--- config.mk ---
export PLATFORM = ihp-sg13g2
export DESIGN_NAME = accum_datapath
export DESIGN_NICKNAME = d
export VERILOG_FILES = /design/src/rtl/accum_datapath.sv
export SDC_FILE = /design/constraint.sdc
export NUM_CORES = 1
export LEC_CHECK = 0
export ABC_AREA = 0
export BUFFER_PORTS_ARGS = -buffer_cell sg13g2_buf_4
export CAP_MARGIN = 15
export CORE_MARGIN = 35
export CORE_UTILIZATION = 60
export CTS_BUF_LIST = sg13g2_buf_2 sg13g2_buf_4 sg13g2_buf_8
export DETAILED_ROUTE_END_ITERATION = 6
export PLACE_DENSITY = 0.81
export SLEW_MARGIN = 20
export SYNTH_ARGS = -nofsm -noshare
export SYNTH_HDL_FRONTEND = slang
export SYNTH_SLANG_ARGS = --single-unit
--- constraint.sdc ---
create_clock -name clk -period 3.05 [get_ports clk]
set_clock_uncertainty 0.2 [all_clocks]
set_input_delay 0.1525 -clock clk [delete_from_list [all_inputs] [get_ports clk]]
set_output_delay 0.1525 -clock clk [all_outputs]
set_load 0.03 [all_outputs]
--- src/rtl/accum_datapath.sv ---
// Accumulator-CPU execution datapath: PC, IR, register file, accumulator, ALU and flag.
// Optional build macro REG0_ZERO_EN: register 0 is hardwired to zero.
module accum_datapath #(
  parameter int DATA_W = 8,
  parameter int PC_W   = 8,
  parameter int NREGS  = 16
) (
  input  logic              clk,
  input  logic              reset,
  input  logic              LoadIR,
  input  logic              IncPC,
  input  logic              SelPC,
  input  logic              LoadPC,
  input  logic              LoadReg,
  input  logic              DumpReg,
  input  logic              LoadAcc,
  input  logic              DumpAcc,
  input  logic              SelAcc0,
  input  logic              SelAcc1,
  input  logic [3:0]        SelALU,
  input  logic [3:0]        RegNumber,
  input  logic [7:0]        imem_data,
  output logic [PC_W-1:0]   imem_addr,
  output logic [7:0]        Opcode,
  output logic              Zero_Carry,
  output logic [DATA_W-1:0] acc_out
);

  typedef enum logic [3:0] {
    ALU_ADD = 4'b0000,
    ALU_SUB = 4'b0001,
    ALU_NOR = 4'b1000,
    ALU_SHR = 4'b1100,
    ALU_SHL = 4'b1101
  } alu_op_e;

  logic [PC_W-1:0]   pc;
  logic [7:0]        ir;
  logic [DATA_W-1:0] acc;
  logic              f;
  logic [DATA_W-1:0] regs [NREGS];

  logic [DATA_W-1:0] imm_d;
  logic [PC_W-1:0]   imm_pc;
  logic [DATA_W-1:0] rd_data;
  logic [DATA_W-1:0] alu_a, alu_b, alu_r;
  logic              alu_c;
  logic [DATA_W-1:0] acc_next;
  logic              reg_we;
  logic [DATA_W-1:0] reg_wdata;

  assign imm_d  = DATA_W'(ir[3:0]);
  assign imm_pc = PC_W'(ir[3:0]);

  always_comb begin
    rd_data = regs[RegNumber];
`ifdef REG0_ZERO_EN
    if (RegNumber == '0) rd_data = '0;
`endif
  end

  assign alu_a = acc;
  assign alu_b = DumpReg ? rd_data : '0;

  always_comb begin
    alu_r = alu_a;
    alu_c = 1'b0;
    case (SelALU)
      ALU_ADD: {alu_c, alu_r} = {1'b0, alu_a} + {1'b0, alu_b};
      ALU_SUB: begin
        alu_r = alu_a - alu_b;
        alu_c = (alu_a < alu_b);
      end
      ALU_NOR: alu_r = ~(alu_a | alu_b);
      ALU_SHR: begin
        alu_r = alu_a >> 1;
        alu_c = alu_a[0];
      end
      ALU_SHL: begin
        alu_r = alu_a << 1;
        alu_c = alu_a[DATA_W-1];
      end
      default: begin
        alu_r = alu_a;
        alu_c = 1'b0;
      end
    endcase
  end

  always_comb begin
    case ({SelAcc1, SelAcc0})
      2'b00:   acc_next = imm_d;
      2'b01:   acc_next = rd_data;
      default: acc_next = alu_r;
    endcase
  end

  // DumpAcc takes the pre-update acc, so a same-cycle LoadAcc swaps cleanly.
  always_comb begin
    reg_wdata = DumpAcc ? acc : imm_d;
    reg_we    = DumpAcc | LoadReg;
`ifdef REG0_ZERO_EN
    if (RegNumber == '0) reg_we = 1'b0;
`endif
  end

  always_ff @(posedge clk) begin
    if (reset) begin
      pc  <= '0;
      ir  <= '0;
      acc <= '0;
      f   <= 1'b0;
      for (int unsigned i = 0; i < NREGS; i++) regs[i] <= '0;
    end else begin
      if (LoadPC)
        pc <= SelPC ? imm_pc : PC_W'(rd_data);
      else if (IncPC)
        pc <= pc + 1'b1;
      if (LoadIR) ir <= imem_data;
      if (LoadAcc) begin
        acc <= acc_next;
        if (SelAcc1) f <= alu_c;
      end
      if (reg_we) regs[RegNumber] <= reg_wdata;
    end
  end

  assign imem_addr  = pc;
  assign Opcode     = ir;
  assign Zero_Carry = f;
  assign acc_out    = acc;

endmodule
==> results of run 1 <==
-- path summary, 6_finish.rpt --
check	depth (start not counted)	endpoint	slack, ns
hold reg to reg	2	regs[10][4]	0.09
setup / recovery	16	Zero_Carry	0.21
setup reg to reg	13	Zero_Carry	0.40
hold / removal	4	regs[6][1]	0.04
-- report_power, final --
group	total (mW)	switching, mW	internal, mW
Combinational	0.384	0.217	0.167
Clock	1.82	0.641	1.18
Sequential	2.77	0.0194	2.75
Total	4.98	0.877	4.10
-- logic make-up after synthesis --
| kind of cell | after synthesis | share of synthesized area [%] |
|---|---|---|
| simple gates | 357 | 19.61 |
| compound gates | 246 | 14.96 |
| flops | 153 | 47.29 |
| buf+inv | 118 | 6.616 |
| mux | 45 | 9.558 |
| xor+xnor | 21 | 1.923 |
| other cells | 1 | 0.04579 |
-- repair_timing --
action	in CTS	in global routing
endpoints found under the setup margin	0	1
endpoints found under the hold margin	25	0
hold buffers	33	0
setup buffers	0	3
-- flip-flops by register name (all words and copies together) (netlist names) --
register	cells
imem_addr	8
Zero_Carry	1
Opcode	8
acc_out	8
regs	128
-- cells in the mapped netlist, types with 12 or more instances --
| master | count | area share, % |
|---|---|---|
| o21ai_1 | 161 | 9.2 |
| dfrbpq_1 | 153 | 47 |
| nand3_1 | 149 | 8.5 |
| buf_1 | 78 | 3.6 |
| nand2_1 | 75 | 3.4 |
| a21oi_1 | 49 | 2.8 |
| nor2_1 | 43 | 2.0 |
| mux4_1 | 35 | 8.4 |
| inv_1 | 19 | 0.65 |
| nand2b_1 | 18 | 1.0 |
| a221oi_1 | 17 | 1.6 |
| nor2b_1 | 16 | 0.92 |
| xnor2_1 | 16 | 1.5 |
| nor3_1 | 13 | 0.74 |
| a22oi_1 | 12 | 0.82 |
| nand4_1 | 12 | 0.82 |
-- routing by layer --
| layer | vias to the layer above | wire, um | GRT usage [%] |
|---|---|---|---|
| Metal1 | 3990 | - | - |
| Metal2 | 3881 | 18980 | 22.74 |
| Metal3 | 404 | 14360 | 12.19 |
| Metal4 | 2 | 2765 | 0.3682 |
| Metal5 | - | 1 | 0 |
-- placed cells by master (no fill, tap or decap), drive strengths merged, types with 10 or more instances in the layout --
cell / netlist / routed
and2: 10 / 10
a22oi: 12 / 12
nand3: 149 / 149
nor3: 13 / 13
o21ai: 161 / 161
a21oi: 49 / 49
tiehi: 1 / 153
mux4: 35 / 35
buf: 98 / 211
a221oi: 17 / 17
nand2: 75 / 75
inv: 20 / 27
xnor2: 16 / 16
nor2b: 16 / 16
mux2: 10 / 10
nor2: 44 / 44
nand2b: 18 / 18
dlygate4sd3: 0 / 33
nand4: 12 / 12
dfrbpq: 153 / 153
-- per-stage QoR --
stage                     instances  utilization [%]  worst slack, ns
after global routing           1246            74.99          0.08710
after detailed placement       1154            68.17           0.2776
after CTS                      1243            74.90           0.1409
final                          1246            74.99           0.2125
after floorplan                1093                -           0.8779
after global placement         1154            68.17           0.3299
-- area by class of cell --
class	instances	area, um2	share of cell area, %
clock buffer	49	1156	5.983
clock inverter	7	38.10	0.1973
inverter	20	110.7	0.5730
multi-input combinational	669	7299	37.79
sequential	153	7495	38.80
tie	153	1110	5.749
timing repair buffer	195	2107	10.91
-- critical path, stage by stage --
cell and delay [ns]:
dlygate4sd3_1 0.35, buf_4 0.11, buf_1 0.14, nor2_1 0.13
a22oi_1 0.14, nand3_1 0.15, buf_1 0.17, and3_1 0.14
o21ai_1 0.07, nand4_1 0.23, a221oi_1 0.25, o21ai_1 0.10
a21o_1 0.13, a21oi_1 0.08, a221oi_1 0.07, dlygate4sd3_1 0.39
==> results.sh, run 1 <==
export IMPL_whs_ns=0.03684
export IMPL_antenna_found_initial=0
export IMPL_timing_rr_start="regs[5][0]"
export IMPL_place_area_um2=17560
export IMPL_io_pins=53
export IMPL_n_fill_cell=1096
export IMPL_worst_hold_path_type="input pin to flip-flop"
export IMPL_avgViaCountPerCell=6.643
export IMPL_cts_root_buf="buf_8"
export IMPL_cts_htree_levels=5
export IMPL_clk_pin_slew_ns=0.03
export IMPL_postRouteAntennaNets=0
export IMPL_maxSlewViolCount=0
export IMPL_crit_type="input pin to flip-flop"
export IMPL_finalCritPeriodShare_pct=93.03
export IMPL_arrival_ns=2.82
export IMPL_ys_seq_area_share_pct=47.29
export IMPL_cts_resized_gates=0
export IMPL_max_slew_margin_rel_pct=76.14
export IMPL_grt_ovfl_total=0
export IMPL_drtIter0Drc=695
export IMPL_nNetsFinal=1269
export IMPL_maxCapViolCount=0
export IMPL_initial_utilization_pct=61.54
export IMPL_finalHoldViolCount=0
export IMPL_power_mw=4.975
export IMPL_drc=0
export IMPL_ir_worst_vdd_v=0.004008
export IMPL_n_antenna_cell=0
export IMPL_cp_required_ns=3.03
export IMPL_grt_pass1_vias=7730
export IMPL_wl_per_cell_um=28.98
export IMPL_worst_pin_slew_ns=0.5984
export IMPL_grt_max_degree=17
export IMPL_rsz0062_at_grt="false"
export IMPL_period_needed_ns=2.838
export IMPL_end_kind="flip-flop"
export IMPL_fanout_violations=1
export IMPL_drive_gt1_share_pct=8.989
export IMPL_dieWidth_um=232.5
export IMPL_setup_violations_final=0
export IMPL_startpoint_type="input pin"
export IMPL_num_vias=8277
export IMPL_yosysWarningCount=1
export IMPL_yosysUniqueCellTypes=34
export IMPL_synth_seq_cells=153
export IMPL_tap_cells=0
export IMPL_die_y_um=232.5
export IMPL_syn_instance_count=941
export IMPL_design_area_um2=19320
export IMPL_track_usage_pct=8.549
export IMPL_dominantRegCellSynth="dfrbpq_1"
export IMPL_clockBufferDepth=3
export IMPL_crit_start="RegNumber[3]"
export IMPL_syn_avg_cell_area_um2=16.84
export IMPL_status="complete, but fails checks"
export IMPL_cts_tree="built"
export IMPL_dp_hpwl_um=26100
export IMPL_setup_tns_ns=0
export IMPL_holdCritStartpoint="RegNumber[2]"
export IMPL_p_leak_nw=529.1
export IMPL_cts_sinks=153
export IMPL_core_um2=25760
export IMPL_portBuffers=52
export IMPL_numCtsBuffers=49
export IMPL_wl_um=36100
export IMPL_place_gp_congestion=0.5340
export IMPL_power_density_nw_per_um2=257.6
export IMPL_path_max_fanout=6
export IMPL_max_freq_mhz=352.4
export IMPL_violations="max-fanout violations"
export IMPL_clock_latency_ns=0.31
export IMPL_dieArea_um2=54070
export IMPL_netlist_area_um2=15850
export IMPL_drtPass1Iterations=5
export IMPL_grt_pass1_wl_um=54610
export IMPL_num_rows=42
export IMPL_synthToLayoutAreaGrowth_pct=21.86
Note: power is estimated with default switching activity, not from simulation.
==> inputs of run 2 (changes only) <==
--- a/config.mk
+++ b/config.mk
@@ -11,8 +11,9 @@
 export CORE_MARGIN = 35
 export CORE_UTILIZATION = 60
 export CTS_BUF_LIST = sg13g2_buf_2 sg13g2_buf_4 sg13g2_buf_8
+export CTS_CLUSTER_SIZE = 8
 export DETAILED_ROUTE_END_ITERATION = 6
-export PLACE_DENSITY = 0.81
+export PLACE_DENSITY = 0.83
 export SLEW_MARGIN = 20
 export SYNTH_ARGS = -nofsm -noshare
 export SYNTH_HDL_FRONTEND = slang
==> run 2 against run 1 <==
Against the previous run: the flow still finishes with violations (max-fanout violations); sequential cell count did not move; register-to-register slack lost 0.11 ns; setup slack got worse by 0.10 ns; sequential share of layout area about the same; total power about the same; fmax is 3.5% lower; via count down 0.56%; hold slack improved by 0.011 ns; first-iteration DRC count is 7.2% lower; final area grew 0.12%; global-route usage about the same; combinational power barely moved; critical endpoint is now acc_out[6].
==> results.sh, run 2 (synthesis results as in run 1) <==
export IMPL_status="complete, but fails checks"
export IMPL_violations="max-fanout violations"
export IMPL_fanout_violations=1
export IMPL_cts_root_buf="buf_8"
export IMPL_drc=0
export IMPL_die_y_um=232.5
export IMPL_maxSlewViolCount=0
export IMPL_n_antenna_cell=0
export IMPL_period_needed_ns=2.940
export IMPL_cts_htree_levels=5
export IMPL_holdCritStartpoint="SelALU[1]"
export IMPL_regMostFlops="regs"
export IMPL_finalCritPeriodShare_pct=96.41
export IMPL_initial_utilization_pct=61.54
export IMPL_grt_pass1_wl_um=55230
export IMPL_antenna_found_initial=0
export IMPL_power_mw=4.973
export IMPL_startpoint_type="input pin"
export IMPL_core_um2=25760
export IMPL_max_freq_mhz=340.1
export IMPL_dr_wl_metal3_um=14340
export IMPL_setup_tns_ns=0
export IMPL_setup_violations_final=0
export IMPL_num_vias=8231
export IMPL_max_slew_margin_rel_pct=77.06
export IMPL_p_leak_nw=531.1
export IMPL_clock_latency_ns=0.31
export IMPL_wl_metal4_um=2949
export IMPL_tap_cells=0
export IMPL_portBuffers=52
export IMPL_cts_sinks=153
export IMPL_grt_ovfl_total=0
export IMPL_maxCapViolCount=0
export IMPL_wl_per_cell_um=28.31
export IMPL_r2r_slack_ns=0.29
export IMPL_place_gp_congestion=0.5141
export IMPL_worst_pin_slew_ns=0.5753
export IMPL_crit_type="input pin to flip-flop"
export IMPL_cp_required_ns=3.04
export IMPL_num_rows=42
export IMPL_drive_gt1_share_pct=8.873
export IMPL_min_to="acc_out[5]"
export IMPL_drtIter0Drc=645
export IMPL_dp_hpwl_um=26070
export IMPL_cts_tree="built"
export IMPL_track_usage_pct=8.560
export IMPL_cpPeakStageDelay_ns=0.40
export IMPL_clockBufferDepth=3
export IMPL_dieWidth_um=232.5
export IMPL_synthToLayoutAreaGrowth_pct=22.01
export IMPL_layout_commonest_cell="o21ai_1"
export IMPL_largest_reg_flops=128
export IMPL_grt_pass1_vias=7997
export IMPL_avgViaCountPerCell=6.580
export IMPL_reg2regPathDepth=14
export IMPL_wl_um=35420
export IMPL_path_max_fanout=8
export IMPL_power_density_nw_per_um2=257.1
export IMPL_cp_slowest_cell="dlygate4sd3_1"
export IMPL_final_cell_mix="o21ai_1, dfrbpq_1, tiehi"
export IMPL_grt_max_degree=17
export IMPL_cpMostUsedCell="a221oi_1"
export IMPL_finalHoldViolCount=0
export IMPL_numCtsBuffers=49
export IMPL_postRouteAntennaNets=0
export IMPL_clk_pin_slew_ns=0.03
export IMPL_whs_ns=0.04791
export IMPL_timing_rr_start="regs[2][0]"
export IMPL_worst_hold_path_type="input pin to flip-flop"
export IMPL_design_area_um2=19340
export IMPL_crit_chain="dlygate4sd3_1 -> buf_4 -> buf_1 -> nor2_1 -> a22oi_1 -> nand3_1 -> buf_1 -> and3_1 -> o21ai_1 -> nand4_1 -> buf_2 -> a221oi_1 -> nor2_1 -> xor2_1 -> a221oi_1 -> a221oi_1 -> dlygate4sd3_1"
export IMPL_routedLengthmetal2_um=18070
export IMPL_nNetsFinal=1274
export IMPL_min_path_cells=4
export IMPL_drtPass1Iterations=4
export IMPL_n_fill_cell=1101
export IMPL_ir_worst_vdd_v=0.005288
export IMPL_io_pins=53
export IMPL_place_area_um2=17600
export IMPL_r2r_end="acc_out[6]"
export IMPL_end_kind="flip-flop"
export IMPL_dieArea_um2=54070
export IMPL_arrival_ns=2.93
run 2: cell types whose count changed in the layout (fill, tap and decap cells not counted), sizes merged:
cell	previous run	this run
buf	211	218
dlygate4sd3	33	31
run 2: layer usage:
metal	GRT usage (%)	vias to the layer above	part of all wire [%]
Metal5	0	-	0.16
Metal4	0.8617	6	8.3
Metal3	12.42	449	40
Metal2	22.01	3781	51
Metal1	-	3995	-
run 2: layout make-up:
type	count	area [um2]	share of cell area, %
multi-input cells	669	7303	37.76
inverters	20	110.7	0.5723
flip-flops and latches	153	7495	38.76
clock buffers	49	1156	5.976
repair buffers	200	2126	11.00
clock inverters	7	38.10	0.1970
tie cells	153	1110	5.742
run 2: worst max path at each step:
stage / startpoint / endpoint / slack, ns / cells past startpoint
after global placement: RegNumber[0] / acc_out[7] / 0.26 / 13
after detailed placement: RegNumber[0] / acc_out[7] / 0.17 / 13
after CTS: RegNumber[2] / acc_out[6] / 0.05 / 15
after global routing: RegNumber[2] / acc_out[6] / -0.006 / 17
after floorplan: RegNumber[0] / acc_out[7] / 0.88 / 15
final: RegNumber[2] / acc_out[6] / 0.11 / 17
run 2: per-stage QoR:
stage | setup WS [ns] | util [%] | instances
floorplan | 0.8779 | - | 1093
global placement | 0.2649 | 68.32 | 1159
detailed placement | 0.1713 | 68.32 | 1159
CTS | 0.05225 | 74.92 | 1246
global route | -0.006127 | 75.08 | 1251
finish | 0.1095 | 75.08 | 1251
run 2: power by group:
part	internal, mW	switching, mW	total [mW]
clock	1.18	0.641	1.82
combinational	0.167	0.216	0.384
sequential	2.75	0.0179	2.77
total	4.10	0.875	4.97
run 2: critical path: cells and delay by family:
| kind | cells | cell delay [ns] |
|---|---|---|
| compound gates | 5 | 0.67 |
| xor+xnor | 1 | 0.12 |
| buf+inv | 6 | 1.29 |
| simple gates | 5 | 0.70 |
run 2: timing repair:
action / 4_1_cts / 5_1_grt
hold buffers: 31 / 0
setup buffers: 0 / 5
gates resized for setup: 0 / 1
endpoints found under the setup margin: 0 / 2
endpoints found under the hold margin: 30 / 0
